$ cat src/rtl/score_keeper_if.sv
// Score interface between score_keeper and the score renderer: glyph position
// plus a scaled digit bitmap for each side.
package score_pkg;
  localparam int X_POS_W = 10;
  localparam int Y_POS_W = 10;
  localparam int SCORE_W = 6;
  localparam int SCORE_H = 10;

  typedef struct packed {
    logic [X_POS_W-1:0]                x_pos;
    logic [Y_POS_W-1:0]                y_pos;
    logic [SCORE_H-1:0][SCORE_W-1:0]   score_val;
  } score_t;
endpackage

interface score_if;
  import score_pkg::*;
  score_t player;
  score_t enemy;
  modport score_mp  (output player, output enemy);
  modport render_mp (input player, input enemy);
endinterface

$ cat src/rtl/score_keeper.sv
// Match score keeper: goal counters, serve-hold / game-over FSM and
// frame-synchronous glyph publishing for the score renderer.
//
// state | meaning
// PLAY  | ball in play, goals counted
// HOLD  | ball frozen for HOLD_FRAMES frames after a goal or new game
// OVER  | a side reached WIN_SCORE, winner latched
module score_keeper
  import score_pkg::*;
#(
  parameter int                 WIN_SCORE   = 9,
  parameter int                 HOLD_FRAMES = 60,
  parameter logic [X_POS_W-1:0] PLAYER_X    = 200,
  parameter logic [X_POS_W-1:0] ENEMY_X     = 424,
  parameter logic [Y_POS_W-1:0] SCORE_Y     = 32
) (
  input  logic       clk_i,
  input  logic       rst_i,
  input  logic       frame_end_i,
  input  logic       player_goal_i,
  input  logic       enemy_goal_i,
  input  logic       new_game_i,
  output logic       serve_en_o,
  output logic       game_over_o,
  output logic       winner_o,
  output logic [3:0] player_cnt_o,
  output logic [3:0] enemy_cnt_o,
  score_if.score_mp  score_o
);

  localparam int SX = SCORE_W / 3;
  localparam int SY = SCORE_H / 5;

  if ((SCORE_W % 3) != 0 || (SCORE_H % 5) != 0) begin : g_bad_scale
    $error("score_keeper: glyph size must be an integer multiple of the 3x5 font");
  end

  typedef enum logic [1:0] {ST_PLAY, ST_HOLD, ST_OVER} state_t;
  typedef logic [SCORE_H-1:0][SCORE_W-1:0] glyph_t;

  // Row encoding {left, middle, right}; rows packed top-first.
  function automatic logic [2:0] font_row(input logic [3:0] digit, input int row);
    logic [14:0] g;
    case (digit)
      4'd0:    g = 15'b111_101_101_101_111;
      4'd1:    g = 15'b010_110_010_010_111;
      4'd2:    g = 15'b111_001_111_100_111;
      4'd3:    g = 15'b111_001_111_001_111;
      4'd4:    g = 15'b101_101_111_001_001;
      4'd5:    g = 15'b111_100_111_001_111;
      4'd6:    g = 15'b111_100_111_101_111;
      4'd7:    g = 15'b111_001_001_001_001;
      4'd8:    g = 15'b111_101_111_101_111;
      4'd9:    g = 15'b111_101_111_001_111;
      default: g = '0;
    endcase
    return g[14 - 3*row -: 3];
  endfunction

  // Column bit 0 of score_val is the leftmost pixel, hence the 2 - col flip.
  function automatic glyph_t make_glyph(input logic [3:0] digit);
    glyph_t     g;
    logic [2:0] row_bits;
    g = '0;
    for (int r = 0; r < SCORE_H; r++) begin
      row_bits = font_row(digit, r / SY);
      for (int c = 0; c < SCORE_W; c++) begin
        g[r][c] = row_bits[2 - c / SX];
      end
    end
    return g;
  endfunction

  state_t     state_q, state_d;
  logic [7:0] hold_q, hold_d;
  logic [3:0] pcnt_q, pcnt_d, ecnt_q, ecnt_d;
  logic [3:0] p_next, e_next;
  logic       winner_q, winner_d;
  glyph_t     pglyph_q, eglyph_q;

  always_ff @(posedge clk_i or posedge rst_i) begin
    if (rst_i) begin
      state_q  <= ST_PLAY;
      hold_q   <= '0;
      pcnt_q   <= '0;
      ecnt_q   <= '0;
      winner_q <= 1'b0;
    end else begin
      state_q  <= state_d;
      hold_q   <= hold_d;
      pcnt_q   <= pcnt_d;
      ecnt_q   <= ecnt_d;
      winner_q <= winner_d;
    end
  end

  always_comb begin
    state_d  = state_q;
    hold_d   = hold_q;
    pcnt_d   = pcnt_q;
    ecnt_d   = ecnt_q;
    winner_d = winner_q;
    p_next   = (pcnt_q == 4'd9) ? pcnt_q : pcnt_q + 4'd1;
    e_next   = (ecnt_q == 4'd9) ? ecnt_q : ecnt_q + 4'd1;

    if (new_game_i) begin
      state_d  = ST_HOLD;
      hold_d   = '0;
      pcnt_d   = '0;
      ecnt_d   = '0;
      winner_d = 1'b0;
    end else begin
      case (state_q)
        ST_PLAY: begin
          if (player_goal_i || enemy_goal_i) begin
            if (player_goal_i) pcnt_d = p_next;
            if (enemy_goal_i)  ecnt_d = e_next;
            // Simultaneous winning goals resolve in the player's favour.
            if (player_goal_i && p_next == 4'(WIN_SCORE)) begin
              state_d  = ST_OVER;
              winner_d = 1'b1;
            end else if (enemy_goal_i && e_next == 4'(WIN_SCORE)) begin
              state_d  = ST_OVER;
              winner_d = 1'b0;
            end else begin
              state_d = ST_HOLD;
              hold_d  = '0;
            end
          end
        end
        ST_HOLD: begin
          if (frame_end_i) begin
            hold_d = hold_q + 8'd1;
            if (hold_d == 8'(HOLD_FRAMES)) state_d = ST_PLAY;
          end
        end
        ST_OVER: ;
        default: state_d = ST_PLAY;
      endcase
    end
  end

  // Sampling on the frame_end edge itself means a coincident goal is not yet visible.
  always_ff @(posedge clk_i or posedge rst_i) begin
    if (rst_i) begin
      pglyph_q <= make_glyph(4'd0);
      eglyph_q <= make_glyph(4'd0);
    end else if (frame_end_i) begin
      pglyph_q <= make_glyph(pcnt_q);
      eglyph_q <= make_glyph(ecnt_q);
    end
  end

  assign serve_en_o   = (state_q == ST_PLAY);
  assign game_over_o  = (state_q == ST_OVER);
  assign winner_o     = winner_q;
  assign player_cnt_o = pcnt_q;
  assign enemy_cnt_o  = ecnt_q;

  assign score_o.player = {PLAYER_X, SCORE_Y, pglyph_q};
  assign score_o.enemy  = {ENEMY_X, SCORE_Y, eglyph_q};

endmodule

$ cat src/flat_wrapper.sv
// flat-port wrapper written by rule: the top's interface ports become plain ports
module score_keeper_flat import score_pkg::*;
#(
  parameter int                 WIN_SCORE   = 9,
  parameter int                 HOLD_FRAMES = 60,
  parameter logic [X_POS_W-1:0] PLAYER_X    = 200,
  parameter logic [X_POS_W-1:0] ENEMY_X     = 424,
  parameter logic [Y_POS_W-1:0] SCORE_Y     = 32
)
  (clk_i, rst_i, frame_end_i, player_goal_i, enemy_goal_i, new_game_i, serve_en_o, game_over_o, winner_o, player_cnt_o, enemy_cnt_o, score_o_player, score_o_enemy);
  score_if score_o_i ();
  input  logic clk_i;
  input  logic rst_i;
  input  logic frame_end_i;
  input  logic player_goal_i;
  input  logic enemy_goal_i;
  input  logic new_game_i;
  output logic serve_en_o;
  output logic game_over_o;
  output logic winner_o;
  output logic [3:0] player_cnt_o;
  output logic [3:0] enemy_cnt_o;
  output wire logic [$bits(score_o_i.player)-1:0] score_o_player;
  output wire logic [$bits(score_o_i.enemy)-1:0] score_o_enemy;
  assign score_o_player = score_o_i.player;
  assign score_o_enemy = score_o_i.enemy;
  score_keeper #(.WIN_SCORE(WIN_SCORE), .HOLD_FRAMES(HOLD_FRAMES), .PLAYER_X(PLAYER_X), .ENEMY_X(ENEMY_X), .SCORE_Y(SCORE_Y)) u_core (.clk_i(clk_i), .rst_i(rst_i), .frame_end_i(frame_end_i), .player_goal_i(player_goal_i), .enemy_goal_i(enemy_goal_i), .new_game_i(new_game_i), .serve_en_o(serve_en_o), .game_over_o(game_over_o), .winner_o(winner_o), .player_cnt_o(player_cnt_o), .enemy_cnt_o(enemy_cnt_o), .score_o(score_o_i));
endmodule
$ cat config.mk
export PLATFORM = ihp-sg13g2
export DESIGN_NAME = score_keeper_flat
export DESIGN_NICKNAME = d
export VERILOG_FILES = /design/src/rtl/score_keeper_if.sv /design/src/rtl/score_keeper.sv /design/src/flat_wrapper.sv
export SDC_FILE = /design/constraint.sdc
export NUM_CORES = 1
export LEC_CHECK = 0
export BUFFER_PORTS_ARGS = -buffer_cell sg13g2_buf_1
export CAP_MARGIN = 20
export CORE_AREA = 18 18 132 135
export DETAILED_ROUTE_END_ITERATION = 12
export DIE_AREA = 0 0 150 153
export PLACE_DENSITY = 0.77
export SETUP_SLACK_MARGIN = 0.05
export SLEW_MARGIN = 25
export SYNTH_ARGS = -nofsm -noshare
export SYNTH_HDL_FRONTEND = slang
export SYNTH_MEMORY_MAX_BITS = 65536
export SYNTH_SLANG_ARGS = --single-unit
$ cat constraint.sdc
create_clock -name clk_i -period 1.2 [get_ports clk_i]
set_clock_uncertainty 0.05 [all_clocks]
set_input_delay 0.06 -clock clk_i [delete_from_list [all_inputs] [get_ports clk_i]]
set_output_delay 0.06 -clock clk_i [all_outputs]
set_load 0.05 [all_outputs]
==> results of run 1 <==
-- synth_stat cells --
cell type	instances	area, um^2
and3_1	3	38.1
a21oi_1	14	127
nand2b_1	7	63.5
inv_1	35	191
or3_1	1	12.7
nand2_1	10	72.6
nor4_1	2	21.8
nor2_2	3	32.7
nand3b_1	3	38.1
buf_2	1	9.07
or2_1	7	63.5
nand2_2	1	10.9
a21o_1	4	50.8
xnor2_1	4	58.1
and4_1	1	14.5
buf_16	1	45.4
mux2_1	13	236
tielo	1	7.26
o21ai_1	24	218
a22oi_1	14	152
nand4_1	5	54.4
a221oi_1	2	29.0
buf_4	3	43.5
buf_1	144	1050
inv_2	1	7.26
a21oi_2	2	29.0
buf_8	5	118
nor4_2	2	43.5
nor3_1	7	63.5
dfrbpq_1	41	2010
xor2_1	3	43.5
and2_1	9	81.6
tiehi	1	7.26
nor2b_1	2	18.1
nand3_1	11	99.8
nor2_1	19	138
nor2b_2	1	12.7
-- cell families (layout without fill, tap and decap cells) --
group | Yosys count | after routing
buf+inv | 190 | 225
simple gates | 94 | 94
compound gates | 60 | 60
flops | 41 | 41
mux | 13 | 13
xor+xnor | 7 | 7
other cells | 2 | 40
-- through the flow --
stage | hold slack [ns] | instance area [um^2] | setup WS, ns | total power, uW | std cells
floorplan | 0.130 | 5580 | 0.120 | 3530 | 445
global placement | 0.236 | 5590 | 0.186 | 3630 | 464
detailed placement | 0.242 | 5590 | 0.163 | 3650 | 464
CTS | 0.0321 | 5760 | 0.0870 | 4260 | 480
global route | 0.0438 | 5770 | 0.0589 | 4410 | 480
finish | 0.0470 | 5770 | 0.143 | 4240 | 480
-- layout make-up --
type / count / area share
clock buffer: 9 / 0.0226
timing repair buffer: 173 / 0.222
clock inverter: 7 / 0.00660
sequential: 41 / 0.348
multi-input combinational: 174 / 0.316
inverter: 36 / 0.0343
tie: 40 / 0.0503
-- flip-flops by register name (all words and copies together) (netlist names) --
register	cells
u_core.state_q	2
u_core.score_o.enemy	11
u_core.player_cnt_o	4
u_core.score_o.player	11
u_core.winner_o	1
u_core.enemy_cnt_o	4
u_core.hold_q	8
-- worst max-delay path, delay by kind of cell, from the launching register on --
kind	cells	cell delay [ns]
simple gates	3	0.33
mux	1	0.16
flops	1	0.25
buf+inv	1	0.16
-- metal layers --
| layer | track usage | routed length, um |
|---|---|---|
| Metal5 | 0 | 0 |
| Metal4 | 0.000974 | 85 |
| Metal3 | 0.0970 | 5060 |
| Metal2 | 0.160 | 6180 |
-- cells in the final DEF (no fill, tap or decap), types with 5 or more instances in the layout --
| cell type | instances |
|---|---|
| a21oi_1 | 14 |
| a22oi_1 | 14 |
| and2_1 | 9 |
| buf_1 | 169 |
| buf_4 | 10 |
| dfrbpq_1 | 41 |
| inv_1 | 42 |
| mux2_1 | 13 |
| nand2_1 | 10 |
| nand2b_1 | 7 |
| nand3_1 | 11 |
| nand4_1 | 5 |
| nor2_1 | 19 |
| nor3_1 | 7 |
| o21ai_1 | 24 |
| or2_1 | 7 |
| tiehi | 9 |
| tielo | 31 |
-- repair_timing --
| item | CTS | global route |
|---|---|---|
| setup buffers | 0 | 0 |
| hold endpoints to repair | 0 | 0 |
| hold buffers | 0 | 0 |
| setup endpoints to repair | 1 | 2 |
| resized for setup | 1 | 3 |
-- power groups by stage --
stage / Sequential [uW] / Clock (uW) / Combinational, uW
floorplan: 2130 / 0 / 1390
global placement: 2080 / 0 / 1550
detailed placement: 2090 / 0 / 1560
CTS: 2060 / 632 / 1570
global route: 2070 / 695 / 1640
finish: 2060 / 618 / 1560
-- final timing paths --
check | from | endpoint
min in group clk_i | player_goal_i | u_core.player_cnt_o[0]
max in group asynchronous | rst_i | u_core.enemy_cnt_o[3]
worst min-delay path | rst_i | u_core.score_o.player[22]
worst max register to register | u_core.state_q[1] | u_core.player_cnt_o[1]
worst min register to register | u_core.score_o.player[57] | u_core.score_o.player[57]
worst max-delay path | u_core.state_q[1] | u_core.player_cnt_o[1]
==> flow_metrics.py, run 1 <==
metrics = {
    "status": {
        "status": "finished clean",
    },
    "yosys": {
        "synth-seq-cells": 41,
        "synth-simple-area-share": 0.166,
        "synth_comb_area_leader": "buffers and inverters",
        "yosysSeqAreaShare": 0.379,
        "synth_area_um2": 5310,
        "synth.avg_cell_area_um2": 13.0,
        "synth-compound-area-share": 0.114,
        "synthMuxAreaShare": 0.0445,
        "synthXorXnorAreaFrac": 0.0192,
        "syn_inst": 407,
        "yosys_warnings": 1,
        "synthDistinctLibCells": 37,
    },
    "grt": {
        "grt_pass1_wl_um": 16400,
        "grt_max_degree": 9,
        "grt_pass1_vias": 2336,
        "antenna_found_initial": 0,
        "globalRouteOverflowTotal": 0,
        "grt_usage": 0.0629,
    },
    "power_and_ir_drop": {
        "p_comb_frac": 0.368,
        "p_int_uw": 2580,
        "swShare": 0.391,
        "peakVddDrop_uv": 7670,
        "seqPwrFrac": 0.486,
        "clkPwrFrac": 0.146,
        "p_switching_uw": 1660,
        "power_density_nw_per_um2": 735,
        "p_leak_uw": 0.465,
    },
    "clock_network": {
        "clk_pin_slew_ns": 0.05,
        "clk_latency_ns": 0.23,
        "cts_root_buffer": "buf_4",
        "tritoncts": "done",
        "cts_buffer_depth": 2,
        "cts_made_buffers": 9,
        "cts_sinks": 41,
        "h-tree-depth": 3,
    },
    "min_path": {
        "hold_class": "in2async",
    },
    "floorplanning": {
        "die_area_um2": 23000,
        "rows": 30,
        "die_x_um": 150,
        "n_tap_cell": 0,
        "die_y_um": 153,
        "coreArea_um2": 12900,
        "ios": 177,
        "initial_core_util": 0.411,
    },
    "layout": {
        "multi_input_area_um2": 1820,
        "area_delta_synth_final_pct": 8.79,
        "nFillCells": 816,
        "seqCellArea_um2": 2010,
        "diodes": 0,
        "nNetsFinal": 481,
        "final_core_util": 0.447,
        "drive_gt1_frac": 0.0479,
    },
    "setup_path": {
        "rr_worst_depth": 5,
        "critPathArrivalTime_ns": 1.13,
        "path_class": "reg2reg",
        "slowest_stage": "dfrbpq_1",
        "reg2reg_slack_ns": 0.14,
        "start_kind": "register",
        "cp.required_ns": 1.27,
        "crit_chain": "nor2_2 -> buf_1 -> nand3_1 -> mux2_1 -> and2_1",
        "critical_path.max_stage_delay_ns": 0.25,
        "critPathMaxFanout": 8,
        "endpoint_kind": "register",
    },
    "sta": {
        "slew_violations": 0,
        "post-route-period-util": 0.881,
        "worstMarginPinSlew_ns": 0.241,
        "fin_setup_tns_ns": 0,
        "rsz0062_at_grt": "no",
        "finalSetupViolCount": 0,
        "drv_fanout": 0,
        "min_period_ns": 1.06,
        "max_freq_mhz": 946,
        "final_hold_viol_count": 0,
        "slew-limit-headroom": 0.904,
    },
    "run": {
        "drv_cap": 0,
    },
    "routing": {
        "post_drt_via_cell_ratio": 4.96,
        "drtIter0Drc": 122,
        "drt.antenna.violating_nets": 0,
        "drc_errors": 0,
        "wirelength_um": 11300,
        "avgRoutedWirePerCell_um": 23.6,
        "first_pass_iters": 4,
        "vias": 2383,
    },
    "placed_design": {
        "port_buffers": 136,
        "gp_congestion": 0.518,
        "hpwl_um": 9590,
    },
}
(Power assumes the default switching activity.)
==> run 2, diff against run 1 <==
--- a/config.mk
+++ b/config.mk
@@ -7,10 +7,10 @@
 export LEC_CHECK = 0
 export BUFFER_PORTS_ARGS = -buffer_cell sg13g2_buf_1
 export CAP_MARGIN = 20
-export CORE_AREA = 18 18 132 135
+export CORE_AREA = 18 18 135 138
 export DETAILED_ROUTE_END_ITERATION = 12
-export DIE_AREA = 0 0 150 153
-export PLACE_DENSITY = 0.77
+export DIE_AREA = 0 0 153 156
+export PLACE_DENSITY = 0.74
 export SETUP_SLACK_MARGIN = 0.05
 export SLEW_MARGIN = 25
 export SYNTH_ARGS = -nofsm -noshare
==> flow_metrics.py, run 2 (synthesis results as in run 1) <==
metrics = {
    "sta": {
        "setup_ws_ns": 0.147,
        "slew_violations": 0,
        "slew-limit-headroom": 0.905,
        "post-route-period-util": 0.877,
        "rsz0062_at_grt": "no",
        "final_hold_viol_count": 0,
        "worstMarginPinSlew_ns": 0.239,
        "min_period_ns": 1.05,
        "fin_setup_tns_ns": 0,
        "drv_fanout": 0,
        "max_freq_mhz": 950,
        "finalSetupViolCount": 0,
    },
    "power_and_ir_drop": {
        "power_density_nw_per_um2": 739,
        "p_leak_uw": 0.515,
        "peakVddDrop_uv": 7960,
    },
    "setup_path": {
        "path_class": "reg2reg",
        "reg2reg_slack_ns": 0.15,
        "critPathArrivalTime_ns": 1.11,
        "start_kind": "register",
        "cp.required_ns": 1.25,
        "critPathMaxFanout": 7,
        "endpoint_kind": "register",
    },
    "placed_design": {
        "port_buffers": 136,
        "gp_congestion": 0.598,
        "place_ws_ns": 0.150,
        "hpwl_um": 9340,
    },
    "clock_network": {
        "tritoncts": "done",
        "hold_buffers": 0,
        "cts_sinks": 41,
        "cts_made_buffers": 9,
        "clk_latency_ns": 0.23,
        "cts_buffer_depth": 2,
        "cts_root_buffer": "buf_4",
        "post-cts-setup-buffers": 0,
        "h-tree-depth": 3,
        "clk_pin_slew_ns": 0.04,
    },
    "routing": {
        "first_pass_iters": 4,
        "drc_errors": 0,
        "wirelength_um": 11000,
        "drt.antenna.violating_nets": 0,
        "drtIter0Drc": 170,
        "vias": 2374,
        "avgRoutedWirePerCell_um": 23.1,
        "post_drt_via_cell_ratio": 4.99,
    },
    "run": {
        "drv_cap": 0,
    },
    "layout": {
        "final_cell_mix": "buf_1 (163), inv_1 (42), dfrbpq_1 (41)",
        "area_delta_synth_final_pct": 7.93,
        "nNetsFinal": 477,
        "diodes": 0,
        "final_common_cell": "buf_1",
        "drive_gt1_frac": 0.0525,
    },
    "floorplanning": {
        "n_tap_cell": 0,
        "die_area_um2": 23900,
        "die_x_um": 153,
        "initial_core_util": 0.388,
        "die_y_um": 156,
        "coreArea_um2": 13700,
        "rows": 31,
        "ios": 177,
    },
    "status": {
        "status": "finished clean",
    },
    "grt": {
        "grt_pass1_wl_um": 16600,
        "antenna_found_initial": 0,
        "grt_pass1_vias": 2368,
        "globalRouteOverflowTotal": 0,
        "grt_max_degree": 9,
        "grt_usage": 0.0618,
    },
    "min_path": {
        "hold_class": "in2reg",
    },
}
run 2: timing repair:
item                                    in CTS  in global routing
resized for setup                            0                  2
endpoints found under the setup margin       0                  2
endpoints found under the hold margin        0                  0
run 2: power breakdown:
part | internal, uW | switching [uW] | total (uW)
Sequential | 2000 | 57.0 | 2060
Clock | 293 | 322 | 616
Combinational | 284 | 1270 | 1560
Total | 2580 | 1650 | 4230
run 2: worst paths after layout:
check                                     startpoint                   endpoint  cells past startpoint
max in group asynchronous                      rst_i  u_core.score_o.player[57]                      3
hold / removal                            new_game_i            u_core.winner_o                      2
setup reg to reg              u_core.player_cnt_o[1]  u_core.score_o.player[57]                      6
hold reg to reg            u_core.score_o.player[57]  u_core.score_o.player[57]                      2
setup / recovery              u_core.player_cnt_o[1]  u_core.score_o.player[57]                      6
min in group asynchronous                      rst_i  u_core.score_o.player[33]                      2
run 2: metal layers:
metal | vias up | wire (um) | track usage
Metal5 | - | 0 | 0
Metal2 | 1035 | 5840 | 0.162
Metal3 | 31 | 5030 | 0.0943
Metal4 | 0 | 139 | 0
Metal1 | 1308 | - | -
run 2: metrics by stage:
stage | cell area (um^2) | utilization | hold slack (ns) | power, uW | cells
after floorplan | 5580 | - | 0.130 | 3530 | 445
after global placement | 5550 | 0.406 | 0.232 | 3630 | 460
after detailed placement | 5550 | 0.406 | 0.237 | 3650 | 460
after CTS | 5720 | 0.419 | 0.0448 | 4250 | 476
after global routing | 5730 | 0.419 | 0.0604 | 4400 | 476
final | 5730 | 0.419 | 0.0473 | 4230 | 476
run 2: final cells by class:
cell class,instances,area (um^2)
Tie cell,40,290
Fill cell,876,7940
Multi-Input combinational cell,174,1820
Clock inverter,7,38.1
Sequential cell,41,2010
Clock buffer,9,131
Timing Repair Buffer,169,1240
Inverter,36,198
run 2: critical path, stage by stage (launching register included):
cell      delay (ns)
dfrbpq_1        0.23
buf_1           0.16
buf_1           0.17
nand2_1         0.11
a22oi_1         0.11
nand2_1         0.07
o21ai_1         0.04
==> run 3, diff against run 2 <==
--- a/config.mk
+++ b/config.mk
@@ -10,7 +10,7 @@
 export CORE_AREA = 18 18 135 138
 export DETAILED_ROUTE_END_ITERATION = 12
 export DIE_AREA = 0 0 153 156
-export PLACE_DENSITY = 0.74
+export PLACE_DENSITY = 0.7
 export SETUP_SLACK_MARGIN = 0.05
 export SLEW_MARGIN = 25
 export SYNTH_ARGS = -nofsm -noshare
==> flow_metrics.py, run 3 (synthesis results as in run 1) <==
metrics = {
    "clock_network": {
        "hold_buffers": 0,
        "clk_pin_slew_ns": 0.05,
        "cts_made_buffers": 9,
        "h-tree-depth": 3,
        "cts_sinks": 41,
        "tritoncts": "done",
        "cts_root_buffer": "buf_4",
        "clk_latency_ns": 0.23,
        "cts_buffer_depth": 2,
    },
    "placed_design": {
        "post_dp_cell_area_um2": 5560,
        "hpwl_um": 9400,
        "gp_congestion": 0.603,
        "port_buffers": 136,
    },
    "floorplanning": {
        "n_tap_cell": 0,
        "initial_core_util": 0.388,
        "coreArea_um2": 13700,
        "ios": 177,
        "rows": 31,
        "die_y_um": 156,
        "die_area_um2": 23900,
        "die_x_um": 153,
    },
    "power_and_ir_drop": {
        "p_leak_uw": 0.516,
        "peakVddDrop_uv": 9130,
        "power_density_nw_per_um2": 739,
    },
    "routing": {
        "wirelength_um": 11100,
        "route.metal3.wl_um": 5110,
        "drtIter0Drc": 148,
        "wl_metal4_um": 205,
        "drc_errors": 0,
        "vias": 2375,
        "post_drt_via_cell_ratio": 4.99,
        "drt.antenna.violating_nets": 0,
        "avgRoutedWirePerCell_um": 23.4,
        "wl_metal2_um": 5830,
        "first_pass_iters": 4,
    },
    "grt": {
        "grt_max_degree": 9,
        "grt_pass1_vias": 2452,
        "globalRouteOverflowTotal": 0,
        "antenna_found_initial": 0,
        "grt_usage": 0.0638,
        "grt_pass1_wl_um": 17200,
    },
    "sta": {
        "max_freq_mhz": 947,
        "slew-limit-headroom": 0.902,
        "worstMarginPinSlew_ns": 0.246,
        "finalSetupViolCount": 0,
        "post-route-period-util": 0.880,
        "slew_violations": 0,
        "fin_setup_tns_ns": 0,
        "drv_fanout": 0,
        "min_period_ns": 1.06,
        "rsz0062_at_grt": "no",
        "final_hold_viol_count": 0,
    },
    "setup_path": {
        "path_class": "reg2reg",
        "endpoint_kind": "register",
        "startpoint": "u_core.state_q[1]",
        "slowest_stage": "dfrbpq_1",
        "critPathArrivalTime_ns": 1.13,
        "critical_path.max_stage_delay_ns": 0.24,
        "cp.required_ns": 1.27,
        "start_kind": "register",
        "critPathMaxFanout": 8,
        "r2r-start": "u_core.state_q[1]",
        "crit_chain": "nor2_2 -> buf_2 -> nand3_1 -> mux2_1 -> and2_1",
    },
    "layout": {
        "final_cell_area_um2": 5730,
        "final_common_cell": "buf_1",
        "area_delta_synth_final_pct": 7.97,
        "diodes": 0,
        "nNetsFinal": 477,
        "final_cell_mix": "buf_1 (163), inv_1 (42), dfrbpq_1 (41)",
        "drive_gt1_frac": 0.0546,
    },
    "min_path": {
        "hold_class": "in2reg",
        "hp-start": "new_game_i",
    },
    "run": {
        "drv_cap": 0,
    },
    "status": {
        "status": "finished clean",
    },
}
run 3: cell count changes in the layout (fill, tap and decap cells not counted):
| cell | before | now |
|---|---|---|
| a21o_1 | 4 | 3 |
| a21o_2 | 0 | 1 |
run 3: report_power, final:
group	internal (uW)	switching (uW)	total (uW)
sequential	2000	58.2	2060
clock	293	316	609
combinational	288	1270	1560
total	2580	1650	4230
run 3: worst paths after layout:
path / end / slack, ns / cells after the start
setup / recovery: u_core.enemy_cnt_o[1] / 0.14 / 5
hold / removal: u_core.player_cnt_o[3] / 0.02 / 2
setup reg to reg: u_core.enemy_cnt_o[1] / 0.14 / 5
hold reg to reg: u_core.score_o.player[57] / 0.24 / 2
max in group asynchronous: u_core.score_o.player[19] / 0.61 / 4
min in group asynchronous: u_core.score_o.enemy[57] / 0.13 / 2
run 3: timing repair:
action	CTS	global route
setup buffers	0	0
setup endpoints to repair	0	9
resized for setup	0	1
run 3: routing by layer:
metal,vias to the layer above,GRT usage,part of all wire
Metal5,-,0,0
Metal4,0,0,0.018
Metal3,47,0.0986,0.46
Metal2,1020,0.166,0.52
Metal1,1308,-,-
run 3: cell type report:
type	instances	area, um^2
inverter	36	198
clock buffer	9	131
timing repair buffer	169	1240
tie	40	290
sequential	41	2010
multi-input combinational	174	1830
clock inverter	7	38.1
fill	865	7940
run 3: stage by stage:
stage | utilization | total power (uW) | hold WS, ns | setup slack [ns] | std cells
2_1_floorplan | - | 3530 | 0.130 | 0.120 | 445
3_3_place_gp | 0.407 | 3630 | 0.232 | 0.182 | 460
3_5_place_dp | 0.407 | 3650 | 0.234 | 0.133 | 460
4_1_cts | 0.419 | 4250 | 0.00645 | 0.128 | 476
5_1_grt | 0.419 | 4410 | 0.00227 | 0.0511 | 476
6_report | 0.419 | 4230 | 0.0175 | 0.144 | 476
run 3: critical path: cells and delay by family, from the launching register on:
family        cells  cell delay [ns]
flops             1             0.24
simple gates      3             0.34
buf+inv           1             0.16
mux               1             0.15
